File: src/rtl/reset_sequencer_if.sv
// Control and status bundle of the reset sequencer: restart/clear requests in, reset outputs and status back.
interface reset_sequencer_if #(
    parameter int CHANNELS = 3
);
    logic                sw_reset;
    logic                clear_status;
    logic [CHANNELS-1:0] rst_out;
    logic                ready;
    logic                lock_lost;
    logic [7:0]          lock_loss_count;

    modport master (
        output sw_reset, clear_status,
        input  rst_out, ready, lock_lost, lock_loss_count
    );

    modport slave (
        input  sw_reset, clear_status,
        output rst_out, ready, lock_lost, lock_loss_count
    );
endinterface

File: src/rtl/reset_sequencer.sv
// Purpose: holds CHANNELS resets after PLL lock, releases them in index order; lock loss / sw_reset reasserts all.
// Latency: rst_out[0] falls SYNC_STAGES+HOLD_CYCLES edges after reset release; abort lands one edge after lock_s/sw_reset.
// Backpressure: none; outputs are registered. RESET_SEQ_LOSS_COUNT_EN builds the saturating lock-loss counter.
module reset_sequencer #(
    parameter int CHANNELS       = 3,
    parameter int HOLD_CYCLES    = 4194303,
    parameter int STAGGER_CYCLES = 16,
    parameter int SYNC_STAGES    = 2
) (
    input  logic                 clock,
    input  logic                 reset,
    input  logic                 lock,
    reset_sequencer_if.slave     bus
);
    localparam int MAX_CYC = (HOLD_CYCLES > STAGGER_CYCLES) ? HOLD_CYCLES : STAGGER_CYCLES;
    localparam int CW      = $clog2(MAX_CYC) + 1;
    localparam int IW      = (CHANNELS > 1) ? $clog2(CHANNELS) : 1;

    localparam logic [CW-1:0] HOLD_RELOAD = CW'(HOLD_CYCLES - 1);
    localparam logic [CW-1:0] STAG_RELOAD = CW'(STAGGER_CYCLES - 1);
    localparam logic [IW-1:0] LAST_IDX    = IW'(CHANNELS - 1);

    typedef enum logic [1:0] {S_HOLD, S_STAGGER, S_RUN} state_t;

    logic [SYNC_STAGES-1:0] rst_sync;
    logic [SYNC_STAGES-1:0] lock_sync;
    logic                   rst_n_int;
    logic                   lock_s;

    always_ff @(posedge clock or negedge reset) begin
        if (!reset) begin
            rst_sync  <= '0;
            lock_sync <= '0;
        end else begin
            rst_sync  <= {rst_sync[SYNC_STAGES-2:0], 1'b1};
            lock_sync <= {lock_sync[SYNC_STAGES-2:0], lock};
        end
    end

    assign rst_n_int = rst_sync[SYNC_STAGES-1];
    assign lock_s    = lock_sync[SYNC_STAGES-1];

    state_t              state;
    logic [CW-1:0]       cnt;
    logic [IW-1:0]       idx;
    logic [CHANNELS-1:0] rst_out_q;
    logic                ready_q;
    logic                lock_lost_q;
    logic                lock_abort;
    logic                abort;

    // Lock dropping inside HOLD only restarts the count; it is not a loss event.
    assign lock_abort = (state != S_HOLD) && !lock_s;
    assign abort      = (state != S_HOLD) && (!lock_s || bus.sw_reset);

    always_ff @(posedge clock or negedge rst_n_int) begin
        if (!rst_n_int) begin
            state       <= S_HOLD;
            cnt         <= HOLD_RELOAD;
            idx         <= '0;
            rst_out_q   <= '1;
            ready_q     <= 1'b0;
            lock_lost_q <= 1'b0;
        end else begin
            if (bus.clear_status)
                lock_lost_q <= 1'b0;
            if (abort) begin
                state     <= S_HOLD;
                cnt       <= HOLD_RELOAD;
                idx       <= '0;
                rst_out_q <= '1;
                ready_q   <= 1'b0;
                if (lock_abort)
                    lock_lost_q <= 1'b1;
            end else begin
                case (state)
                    S_HOLD: begin
                        if (!lock_s || bus.sw_reset) begin
                            cnt <= HOLD_RELOAD;
                        end else if (cnt == '0) begin
                            rst_out_q[0] <= 1'b0;
                            if (CHANNELS == 1) begin
                                state   <= S_RUN;
                                ready_q <= 1'b1;
                            end else begin
                                state <= S_STAGGER;
                                idx   <= IW'(1);
                                cnt   <= STAG_RELOAD;
                            end
                        end else begin
                            cnt <= cnt - CW'(1);
                        end
                    end
                    S_STAGGER: begin
                        if (cnt == '0) begin
                            rst_out_q[idx] <= 1'b0;
                            if (idx == LAST_IDX) begin
                                state   <= S_RUN;
                                ready_q <= 1'b1;
                            end else begin
                                idx <= idx + IW'(1);
                                cnt <= STAG_RELOAD;
                            end
                        end else begin
                            cnt <= cnt - CW'(1);
                        end
                    end
                    default: ;
                endcase
            end
        end
    end

    assign bus.rst_out   = rst_out_q;
    assign bus.ready     = ready_q;
    assign bus.lock_lost = lock_lost_q;

`ifdef RESET_SEQ_LOSS_COUNT_EN
    logic [7:0] loss_cnt;

    always_ff @(posedge clock or negedge rst_n_int) begin
        if (!rst_n_int)
            loss_cnt <= '0;
        else if (lock_abort && (loss_cnt != 8'hFF))
            loss_cnt <= loss_cnt + 8'd1;
    end

    assign bus.lock_loss_count = loss_cnt;
`else
    assign bus.lock_loss_count = 8'd0;
`endif
endmodule

File: src/flat_wrapper.sv
// flat-port wrapper written by rule: the top's interface ports become plain ports
module reset_sequencer_flat 
#(
    parameter int CHANNELS       = 3,
    parameter int HOLD_CYCLES    = 4194303,
    parameter int STAGGER_CYCLES = 16,
    parameter int SYNC_STAGES    = 2
)
  (clock, reset, lock, bus_sw_reset, bus_clear_status, bus_rst_out, bus_ready, bus_lock_lost, bus_lock_loss_count);
  reset_sequencer_if #(.CHANNELS(CHANNELS)) bus_i ();
  input  logic clock;
  input  logic reset;
  input  logic lock;
  input wire logic [$bits(bus_i.sw_reset)-1:0] bus_sw_reset;
  input wire logic [$bits(bus_i.clear_status)-1:0] bus_clear_status;
  output wire logic [$bits(bus_i.rst_out)-1:0] bus_rst_out;
  output wire logic [$bits(bus_i.ready)-1:0] bus_ready;
  output wire logic [$bits(bus_i.lock_lost)-1:0] bus_lock_lost;
  output wire logic [$bits(bus_i.lock_loss_count)-1:0] bus_lock_loss_count;
  assign bus_i.sw_reset = bus_sw_reset;
  assign bus_i.clear_status = bus_clear_status;
  assign bus_rst_out = bus_i.rst_out;
  assign bus_ready = bus_i.ready;
  assign bus_lock_lost = bus_i.lock_lost;
  assign bus_lock_loss_count = bus_i.lock_loss_count;
  reset_sequencer #(.CHANNELS(CHANNELS), .HOLD_CYCLES(HOLD_CYCLES), .STAGGER_CYCLES(STAGGER_CYCLES), .SYNC_STAGES(SYNC_STAGES)) u_core (.clock(clock), .reset(reset), .lock(lock), .bus(bus_i));
endmodule
File: config.mk
export PLATFORM = asap7
export DESIGN_NAME = reset_sequencer_flat
export DESIGN_NICKNAME = d
export VERILOG_FILES = /design/src/rtl/reset_sequencer_if.sv /design/src/rtl/reset_sequencer.sv /design/src/flat_wrapper.sv
export SDC_FILE = /design/constraint.sdc
export NUM_CORES = 1
export LEC_CHECK = 0
export ABC_AREA = 0
export BUFFER_PORTS_ARGS = -buffer_cell BUFx2_ASAP7_75t_R
export CORE_MARGIN = 0.5
export CORE_UTILIZATION = 30
export CORNER = TC
export CTS_CLUSTER_DIAMETER = 5
export DETAILED_ROUTE_END_ITERATION = 10
export GPL_ROUTABILITY_DRIVEN = 0
export GPL_TIMING_DRIVEN = 0
export REMOVE_ABC_BUFFERS = 1
export SLEW_MARGIN = 5
export SYNTH_ARGS = -nofsm -noshare
export SYNTH_HDL_FRONTEND = slang
export SYNTH_SLANG_ARGS = --single-unit
File: constraint.sdc
# times in ps, capacitances in fF
create_clock -name clock -period 420 [get_ports clock]
set_clock_uncertainty 15 [all_clocks]
set_input_delay 42 -clock clock [delete_from_list [all_inputs] [get_ports clock]]
set_output_delay 42 -clock clock [all_outputs]
set_load 1 [all_outputs]
Yosys cells after proc, flatten, opt, wreduce, memory -nomap -nowiden
Index checks and enable logic that the tools add are counted.

storage, ports and cells
  flip-flop bits (word level) = 36
  input bits = 5
  output and inout bits = 13

cells by class
  add/sub/neg operators = 2
  magnitude comparators = 2
  eq/ne operators = 8
  multiplexer cells = 31
  bitwise gates (word level) = 2
  reductions and logical operators = 18

operators by type and width
  kind                     number
  $mux W23                 5
  $pmux W23 S2             1
  $logic_not A23 Y1        1
  $sub A23 B1 Y23 const B  1
  $mux W2                  9
  $mux W1                  10
  $reduce_and A5 Y1        2
  $ne A3 B1 Y1 const B     3
  $pmux W2 S2              2
  $reduce_bool A2 Y1       4
  $mux W3                  2
  $ne A3 B2 Y1 const B     2
  $ne A4 B3 Y1 const B     1
  $reduce_and A2 Y1        2
  $reduce_and A4 Y1        1
  $and A3 B3 Y3            1
  $logic_and A1 B1 Y1      3
  $lt A2 B3 Y1 const B     1
  $not A3 Y3               1
  $reduce_and A3 Y1        1
  $reduce_bool A3 Y1       1
  $add A2 B1 Y2 const B    1
  $demux W1 S2             1
  $eq A2 B1 Y1 const B     1
  6 further kinds          6

Longest topological paths before layout
Gate-level depths: netlist of the first run.

  word-level depth = 9
  depth in mapped cells = 7
  mapped depth without buffers = 5

Worst setup path before layout of the first run
No wires, ideal clock.

  kind = reg-to-reg
  start = register u_core.cnt[16]
  end = register u_core.cnt[6]
  library setup time = 20.5 ps
  data arrival time = 285.4 ps
  slack = 99.1 ps
  cell stages (with the launch flop) = 7
  path buffers = 1
  cell sequence = DFFASRHQNx1 AND5x2 AND5x2 AO31x2 BUFx6f AO21x1 AO221x2

on the way
  cells in the longest elaborated chain, start to end = 5
  elaborated cells on any way between the ends = 8
  those cells by class = eq/ne: 1; mux: 5; reduce/logical: 2

ends and longest elaborated chain
  element                 RTL line                                      RTL
  start, declared         reset_sequencer.sv:44                         logic [CW-1:0] cnt;
  start signal, assigned  reset_sequencer.sv:91                         cnt <= cnt - CW'(1);
  start signal, assigned  reset_sequencer.sv:105                        cnt <= cnt - CW'(1);
  $logic_not A23 Y1 *     reset_sequencer.sv:80, reset_sequencer.sv:95
  $mux W23                reset_sequencer.sv:80                         end else if (cnt == '0) begin
  $mux W23                reset_sequencer.sv:78                         if (!lock_s || bus.sw_reset) begin
  $pmux W23 S2            reset_sequencer.sv:76                         case (state)
  $mux W23                reset_sequencer.sv:67                         if (abort) begin

Every way passes the cells marked *; elsewhere a longest branch is shown, timed or not.
A chain may end at the register's enable or synchronous reset.

Worst setup path in the final report of the first run
  start = register u_core.cnt[16]
  end = register u_core.cnt[2]

The elaborated chain is that of the path after synthesis.

==> Implementation_results.wiki, run 1 <==
{| class="wikitable"
! Metric !! Value
|-
| Highest attainable clock frequency || 2.63 GHz
|-
| M4 Routed Length || 30 µm
|-
| Type of the tightest min-delay check || in2async
|-
| Number of placed instances, taps included || 340
|-
| First-pass GRT wire length || 918 µm
|-
| Net switching power || 45.9 µW
|-
| Power per unit of standard cell area || 4180 mW/mm²
|-
| TritonCTS clock tree || built
|-
| Core footprint || 105 µm²
|-
| Relative contribution of the clock network to total power || 39.7%
|-
| Vias || 2,199
|-
| Net count reported at finish || 284
|-
| Number of iterations in the first detailed-routing pass || 4
|-
| Sum Neg Setup Slack || 0 ps
|-
| Wirelength per Cell || 1.56 µm
|-
| Number of routed nets with antenna violations || 0
|-
| Maximum fanout along the worst path || 25
|-
| Flip-flop and latch area || 13.6 µm²
|-
| Type of the worst setup path || reg2reg
|-
| Static leakage power || 27.2 nW
|-
| H-tree lvl count || 2
|-
| Area occupied by multi-input gates || 15.0 µm²
|-
| Synthesis-to-finish area growth || 14.8%
|-
| Setup Fix Bufs, Post-CTS || 0
|-
| Vias in the first global route || 2,020
|-
| MaxCap Viol Count || 0
|-
| Cell Count, Final, Fillers Out || 356
|-
| Area enclosed by the die boundary || 128 µm²
|-
| Ranking of synthesized cells by area || DFFASRHQNx1 (43%), INVx1 (4.7%), AND3x1 (4.4%)
|-
| Fin util || 34.8%
|-
| Maximum buffer depth of the clock tree || 2
|-
| Post-Route WL || 554 µm
|-
| CTS buffer count || 5
|-
| Layout fillers || 506
|-
| Total number of clock tree sinks || 36
|-
| Worst vdd ir || 1530 µV
|-
| Count of warnings emitted by yosys || 1
|-
| Max-slew violation count || 0
|-
| Share of flip-flops with an asynchronous set or reset || 100%
|-
| Flip-flop and latch count after synthesis || 36
|-
| Initial Util || 30.3%
|-
| Total standard cell area after synthesis || 31.9 µm²
|-
| Net switching share of the total power || 29.9%
|-
| Status || completed
|-
| Portion of synthesized cell area occupied by the leading cell type || 42.7%
|-
| Largest net degree at the start of global routing || 26
|-
| DRC Markers || 0
|-
| Final worst path period need || 380 ps
|-
| WL M3 || 280 µm
|-
| Nature of the critical path endpoint || register
|-
| Detail Placement HPWL || 378 µm
|-
| Setup repair after global routing missed its margin || no
|-
| Combinational share of power || 8.0%
|-
| Post-route clock period utilization || 90.5%
|-
| Starting DRT DRC Count || 70
|-
| Flop-to-flop setup slack || 40 ps
|-
| Number of placement rows || 38
|-
| Arrival time of data at the critical path endpoint || 399 ps
|-
| Number of endpoints failing setup at the final stage || 0
|-
| Number of distinct standard cells referenced by the synthesized netlist || 41
|-
| Number of vias per cell || 6.18
|-
| Sequential cell fraction of total power || 52.3%
|-
| Clock transition at the register clock pins on the worst setup and hold paths after CTS || 38 ps
|-
| Share of post-route cells with drive strength above 1 || 26.8%
|-
| Normalized max-slew margin || 64.5%
|-
| Clock latency on the worst-skew pair || 54 ps
|-
| Slew of the pin with the lowest slew margin || 113 ps
|-
| Die Width || 11.3 µm
|-
| Die Y || 11.3 µm
|-
| Synthesized area per cell || 0.139 µm²
|-
| Cts hold-fix bufs || 8
|-
| Number of cells produced by synthesis || 229
|-
| Most used DFF post-synth || DFFASRHQNx1
|-
| GRT Util Overall || 5.59%
|-
| Part of the Yosys area used for sequential elements || 42.7%
|-
| Total count of hold-check failures in the final report || 0
|-
| M2 wire length || 237 µm
|-
| # port buffers || 9
|-
| # IOs || 18
|-
| Number of gates resized after cts || 0
|-
| PnR Total Power || 153 µW
|-
| Clock Root Buffer || BUFx2
|-
| Internal Power || 108 µW
|-
| Global-route congestion overflow total || 0
|-
| Critical Path RT || 439 ps
|-
| Critical path startpoint category || register
|-
| Cell type with the largest total area after synthesis || DFFASRHQNx1
|-
| Diode count || 0
|}
==> routing by layer <==
layer,global-route usage (%),part of all wire (%)
M2,13.6,43
M5,0.798,0.90
M4,1.58,5.4
M6,0,0
M7,0,0
M3,11.3,51
==> sequential cells by signal, indices dropped and copies added, names as in the netlist <==
name	flops
u_core.cnt	23
u_core.bus.rst_out	3
u_core.idx	2
u_core.lock_sync	2
u_core.rst_sync	2
u_core.state	2
u_core.bus.lock_lost	1
u_core.bus.ready	1
==> per-stage QoR <==
step           setup slack, ps  area [µm²]  hold WS, ps
6_report                  40.0        36.7         2.68
5_1_grt                   28.9        36.7        0.375
4_1_cts                   41.1        36.7         1.16
3_5_place_dp              45.9        35.4         21.9
3_3_place_gp              44.8        35.0         21.8
2_1_floorplan             75.9        32.2         5.84
==> final cells by class <==
type,count,share of cell area [%]
clock buffer,6,1.55
clock inverter,2,0.437
tie,45,5.37
tap,76,6.04
multi-input combinational,138,40.9
sequential,36,37.2
timing repair buffer,18,4.25
inverter,35,4.25
==> power groups by stage <==
stage	Clock (mW)	Combinational [mW]	Sequential (mW)
finish	0.0609	0.0123	0.0803
detailed placement	0	0.0110	0.0832
global route	0.0654	0.0132	0.0803
floorplan	0	0.00804	0.0831
global placement	0	0.00997	0.0832
CTS	0.0621	0.0122	0.0803
==> path summary, 6_finish.rpt <==
| kind | cells after the start | endpoint | startpoint |
|---|---|---|---|
| worst max-delay path | 5 | u_core.cnt[2] | u_core.cnt[16] |
| worst min-delay path | 4 | u_core.rst_sync[0] | reset |
| worst max register to register | 5 | u_core.cnt[2] | u_core.cnt[16] |
| worst min register to register | 1 | u_core.rst_sync[1] | u_core.rst_sync[0] |
| max in group asynchronous | 2 | u_core.cnt[3] | u_core.rst_sync[1] |
| min in group clock | 4 | u_core.bus.lock_lost | bus_clear_status |
==> synthesized netlist by cell type (all sizes together) (2+ instances only) <==
cell	number
AND4	10
AO21	19
NAND3	3
OA211	5
OR5	2
DFFASRHQN	36
AO221	6
AND5	7
OA21	9
BUF	18
OR3	10
OAI21	6
NAND2	11
OR2	3
NOR2	4
OR4	3
AND3	18
INV	35
AND2	11
AOI21	5
==> critical path: stages (launching register included) <==
cell and delay (ps):
DFFASRHQNx1 89, AND5x2 54, AND5x2 56, AO31x2 67
NOR2x1 50, AOI22x1 24
==> cell usage in the layout (no fill, tap or decap), drive strengths merged <==
master,instances
NOR2,4
NAND2,11
OR5,2
AND5,7
AND3,18
DFFASRHQN,36
XNOR2,1
TIEHI,37
AO31,1
BUF,24
AOI21,5
INV,37
OR4,3
OA211,5
XOR2,1
AND4,10
AO221,6
AOI22,1
OA21,9
OAI21,6
TIELO,8
OR2,3
AOI211,1
AO21,19
OAI22,1
AND2,11
OR3,10
NAND3,3
==> kinds of logic (layout without fill, tap and decap cells) <==
family          count (synthesis)  count (layout)  synth area share [%]
other cells                     2              45                 0.274
xor+xnor                        2               2                  1.00
flops                          36              36                  42.7
simple gates                   82              82                  26.8
buf+inv                        53              61                  10.0
compound gates                 54              54                  19.2
No activity file was read; power rests on OpenSTA's default activity.
==> run 2, diff against run 1 <==
Settings changed: CELL_PAD_IN_SITES_DETAIL_PLACEMENT from default to 0, CELL_PAD_IN_SITES_GLOBAL_PLACEMENT from default to 2, PLACE_DENSITY_LB_ADDON from default to 0.1.
==> Implementation_results.wiki, run 2 (same netlist as run 1, synthesis figures left out) <==
{| class="wikitable"
! Metric !! Value
|-
| Status || completed
|-
| Layout fillers || 534
|-
| Arrival time of data at the critical path endpoint || 400 ps
|-
| Area enclosed by the die boundary || 128 µm²
|-
| Maximum buffer depth of the clock tree || 2
|-
| Highest attainable clock frequency || 2.62 GHz
|-
| # port buffers || 9
|-
| Nature of the critical path endpoint || register
|-
| Final worst path period need || 381 ps
|-
| Die Width || 11.3 µm
|-
| GRT Util Overall || 6.67%
|-
| Number of iterations in the first detailed-routing pass || 3
|-
| Total count of hold-check failures in the final report || 0
|-
| Wirelength per Cell || 1.85 µm
|-
| Initial Util || 30.3%
|-
| Total number of clock tree sinks || 36
|-
| Number of placed instances, taps included || 340
|-
| Type of the tightest min-delay check || in2reg
|-
| Die Y || 11.3 µm
|-
| Post-Route WL || 656 µm
|-
| Most frequent cells in the layout || TIEHIx1 (37), DFFASRHQNx1 (36), INVx1 (33), BUFx2 (23), AND3x1 (16)
|-
| DRC Markers || 0
|-
| Clock latency on the worst-skew pair || 54 ps
|-
| Vias in the first global route || 1,984
|-
| Global-route congestion overflow total || 0
|-
| Largest register FFs || 23
|-
| Share of post-route cells with drive strength above 1 || 26.5%
|-
| Critical Path RT || 439 ps
|-
| Number of routed nets with antenna violations || 0
|-
| Largest net degree at the start of global routing || 26
|-
| Fin util || 34.7%
|-
| Post-route clock period utilization || 90.8%
|-
| Cell Count, Final, Fillers Out || 355
|-
| Number of vias per cell || 6.17
|-
| Number of placement rows || 38
|-
| Worst vdd ir || 1140 µV
|-
| Synthesis-to-finish area growth || 14.3%
|-
| Largest Register || u_core.cnt
|-
| Detail Placement HPWL || 433 µm
|-
| First-pass GRT wire length || 1.04 mm
|-
| Maximum fanout along the worst path || 25
|-
| M4 Routed Length || 28 µm
|-
| Number of gates resized after cts || 0
|-
| WL M3 || 325 µm
|-
| Normalized max-slew margin || 62.9%
|-
| H-tree lvl count || 2
|-
| Core footprint || 105 µm²
|-
| MaxCap Viol Count || 0
|-
| Post-route standard cell area excluding fillers || 36.5 µm²
|-
| Setup repair after global routing missed its margin || no
|-
| M2 wire length || 292 µm
|-
| Most common cell after layout, fill and taps aside || TIEHIx1
|-
| Final hold slack || 4.42 ps
|-
| Diode count || 0
|-
| Vias || 2,191
|-
| Number of endpoints failing setup at the final stage || 0
|-
| Critical path startpoint category || register
|-
| Clock Root Buffer || BUFx2
|-
| Clock transition at the register clock pins on the worst setup and hold paths after CTS || 33 ps
|-
| # IOs || 18
|-
| TritonCTS clock tree || built
|-
| Starting DRT DRC Count || 34
|-
| Max-slew violation count || 0
|-
| Net count reported at finish || 283
|-
| Placement-stage cell area || 35.3 µm²
|-
| Static leakage power || 27.0 nW
|-
| Sum Neg Setup Slack || 0 ps
|-
| Type of the worst setup path || reg2reg
|-
| Power per unit of standard cell area || 4150 mW/mm²
|-
| Slew of the pin with the lowest slew margin || 119 ps
|-
| CTS buffer count || 5
|}
-- run 2: cell types whose count changed in the layout (fill, tap and decap cells not counted) --
| cell | previous run | this run |
|---|---|---|
| BUFx2 | 22 | 23 |
| BUFx8 | 0 | 1 |
| INVx3 | 1 | 0 |
| INVx4 | 1 | 0 |
| BUFx12f | 0 | 1 |
| BUFx16f | 1 | 0 |
| BUFx10 | 1 | 0 |
-- run 2: critical path: stages (launching register included) --
cell,delay [ps]
DFFASRHQNx1,88
AND5x2,54
AND5x2,56
AO31x2,69
NOR2x1,53
AOI22x1,23
-- run 2: what timing repair did --
item | in CTS | in global routing
setup buffers | 0 | 0
endpoints found under the hold margin | 6 | 0
hold buffers | 7 | 0
-- run 2: metrics by stage --
step / setup WS (ps) / power (mW)
after floorplan: 75.9 / 0.0912
after global placement: 35.5 / 0.0936
after detailed placement: 35.4 / 0.0944
after CTS: 32.2 / 0.154
after global routing: 17.4 / 0.158
final: 38.8 / 0.151
-- run 2: area by class of cell --
class | instances | area (µm²) | area share (%)
Sequential cell | 36 | 13.6 | 37.4
Inverter | 35 | 1.56 | 4.27
Clock buffer | 8 | 0.685 | 1.88
Tie cell | 45 | 1.97 | 5.39
Timing Repair Buffer | 17 | 1.43 | 3.91
Multi-Input combinational cell | 138 | 15.0 | 41.1
Tap cell | 76 | 2.22 | 6.07
-- run 2: path summary, 6_finish.rpt --
kind	from	to	slack (ps)	cells past startpoint
worst max-delay path	u_core.cnt[16]	u_core.cnt[2]	39	5
worst min-delay path	lock	u_core.lock_sync[0]	4	3
worst max register to register	u_core.cnt[16]	u_core.cnt[2]	39	5
worst min register to register	u_core.rst_sync[0]	u_core.rst_sync[1]	30	1
max in group asynchronous	u_core.rst_sync[1]	u_core.cnt[3]	249	2
min in group asynchronous	reset	u_core.rst_sync[1]	6	4
-- run 2: per-layer routing --
metal / global-route usage [%] / part of all wire, %
M6: 0 / 0
M4: 1.32 / 4.3
M5: 1.63 / 1.5
M3: 13.4 / 50
M2: 16.2 / 45
M7: 0 / 0
-- run 2: where the power goes --
group,switching (mW),total (mW),internal [mW]
Combinational,0.00843,0.0120,0.00359
Sequential,0.000952,0.0804,0.0795
Clock,0.0343,0.0590,0.0247
==> run 3, diff against run 2 <==
Settings changed: REMOVE_ABC_BUFFERS 1 to default.
==> Implementation_results.wiki, run 3 (same netlist as run 1, synthesis figures left out) <==
{| class="wikitable"
! Metric !! Value
|-
| Status || completed
|-
| DRC Markers || 0
|-
| Final worst path period need || 358 ps
|-
| Critical path startpoint category || register
|-
| Detail Placement HPWL || 480 µm
|-
| Largest net degree at the start of global routing || 20
|-
| Core footprint || 105 µm²
|-
| Synthesis-to-finish area growth || 19.8%
|-
| First-pass GRT wire length || 1.08 mm
|-
| Clock transition at the register clock pins on the worst setup and hold paths after CTS || 33 ps
|-
| Wirelength per Cell || 1.83 µm
|-
| Most common cell after layout, fill and taps aside || TIEHIx1
|-
| Most frequent cells in the layout || TIEHIx1 (37), DFFASRHQNx1 (36), INVx1 (33), BUFx2 (33), AND3x1 (16)
|-
| Placement-stage cell area || 37.0 µm²
|-
| Power per unit of standard cell area || 4060 mW/mm²
|-
| Number of endpoints failing setup at the final stage || 0
|-
| Number of placement rows || 38
|-
| Worst vdd ir || 1370 µV
|-
| Vias || 2,232
|-
| Critical Path RT || 440 ps
|-
| Share of post-route cells with drive strength above 1 || 30.7%
|-
| Maximum fanout along the worst path || 10
|-
| Slew of the pin with the lowest slew margin || 95.7 ps
|-
| Clock Root Buffer || BUFx2
|-
| Die Width || 11.3 µm
|-
| CTS buffer count || 5
|-
| Largest Register || u_core.cnt
|-
| Setup repair after global routing missed its margin || no
|-
| Reg-to-reg endpoint || u_core.cnt[10]
|-
| Layout fillers || 547
|-
| Largest register FFs || 23
|-
| Static leakage power || 30.7 nW
|-
| Cell Count, Final, Fillers Out || 372
|-
| PnR Total Power || 155 µW
|-
| # IOs || 18
|-
| Die Y || 11.3 µm
|-
| Hold worst-path end || u_core.lock_sync[0]
|-
| CP max stage cell || DFFASRHQNx1
|-
| Number of vias per cell || 6.00
|-
| Post-Route WL || 680 µm
|-
| Number of gates resized after cts || 0
|-
| Slowest stage delay, CP || 90 ps
|-
| MaxCap Viol Count || 0
|-
| Starting DRT DRC Count || 51
|-
| Clock latency on the worst-skew pair || 53 ps
|-
| Flop-to-flop setup slack || 62 ps
|-
| Type of the worst setup path || reg2reg
|-
| Total number of clock tree sinks || 36
|-
| Number of iterations in the first detailed-routing pass || 3
|-
| Worst reg-to-reg path cell count || 6
|-
| Normalized max-slew margin || 70.1%
|-
| Number of routed nets with antenna violations || 0
|-
| Area enclosed by the die boundary || 128 µm²
|-
| H-tree lvl count || 2
|-
| Total count of hold-check failures in the final report || 0
|-
| Highest attainable clock frequency || 2.79 GHz
|-
| # port buffers || 9
|-
| GRT Util Overall || 6.99%
|-
| Maximum buffer depth of the clock tree || 2
|-
| Global-route congestion overflow total || 0
|-
| Cell repeated most along the worst path || AND5x2
|-
| Max-slew violation count || 0
|-
| Final hold slack || 3.84 ps
|-
| Diode count || 0
|-
| Type of the tightest min-delay check || in2reg
|-
| Source of the worst hold timing path || lock
|-
| Critical register-to-register path startpoint || u_core.cnt[16]
|-
| Post-route standard cell area excluding fillers || 38.3 µm²
|-
| Number of placed instances, taps included || 358
|-
| Arrival time of data at the critical path endpoint || 379 ps
|-
| Setup Fix Bufs, Post-CTS || 0
|-
| Net count reported at finish || 301
|-
| Vias in the first global route || 2,090
|-
| Post-route clock period utilization || 85.3%
|-
| Critical Path, Cell by Cell || AND5x2 > AND5x2 > AO31x2 > BUFx6f > AO21x1 > AO221x2
|-
| Nature of the critical path endpoint || register
|-
| Cell depth of the worst min-delay path || 3
|-
| Sum Neg Setup Slack || 0 ps
|-
| TritonCTS clock tree || built
|-
| Initial Util || 30.3%
|}
==> run 3: cell types whose count changed in the layout (fill, tap and decap cells not counted), sizes merged <==
cell	delta
BUF	+17
==> run 3: repair_timing <==
action,4_1_cts,5_1_grt
hold buffers,7,0
endpoints found under the setup margin,0,0
hold endpoints to repair,6,0
==> run 3: critical path, delay by kind of cell (launching register included) <==
family                 cells  cell delay (ps)
AND/OR/NAND/NOR            2              110
AO/OA/AOI/OAI              3               91
flip-flops                 1               90
buffers and inverters      1               29
==> run 3: final cells by class <==
cell class / count / area [µm²] / area share [%]
multi-input cells: 138 / 15.0 / 39.2
flip-flops and latches: 36 / 13.6 / 35.7
well taps: 76 / 2.22 / 5.79
tie cells: 45 / 1.97 / 5.14
plain buffers: 18 / 1.66 / 4.34
inverters: 35 / 1.56 / 4.08
repair buffers: 17 / 1.49 / 3.89
clock buffers: 7 / 0.714 / 1.87
==> run 3: how the worst max path moves through the flow <==
| stage | startpoint | end | slack [ps] | cells after the start |
|---|---|---|---|---|
| after floorplan | u_core.cnt[16] | u_core.cnt[6] | 99 | 6 |
| final | u_core.cnt[16] | u_core.cnt[10] | 62 | 6 |
| after detailed placement | u_core.cnt[16] | u_core.cnt[14] | 71 | 6 |
| after global placement | u_core.cnt[16] | u_core.cnt[10] | 69 | 6 |
| after global routing | u_core.cnt[16] | u_core.cnt[10] | 53 | 6 |
| after CTS | u_core.cnt[16] | u_core.cnt[10] | 62 | 6 |
==> run 3: stage by stage <==
step / util [%] / worst slack (ps)
floorplan: - / 99.1
global placement: 34.9 / 68.6
detailed placement: 35.2 / 70.8
CTS: 36.3 / 61.9
global route: 36.3 / 53.4
finish: 36.3 / 61.7
==> run 3: per-layer routing <==
metal	global-route usage (%)	wire (µm)	up-vias
M1	-	-	878
M5	1.83	12	0
M7	0	0	-
M4	1.58	26	14
M3	14.2	336	59
M2	16.6	304	1281
M6	0	0	0
==> run 3: report_power, final <==
group | leakage [nW] | internal [mW] | switching, mW | total, mW
registers | 6.84 | 0.0795 | 0.000943 | 0.0805
logic | 23.1 | 0.00510 | 0.00887 | 0.0140
clock network | 0.819 | 0.0280 | 0.0329 | 0.0609
total | 30.7 | 0.113 | 0.0427 | 0.155
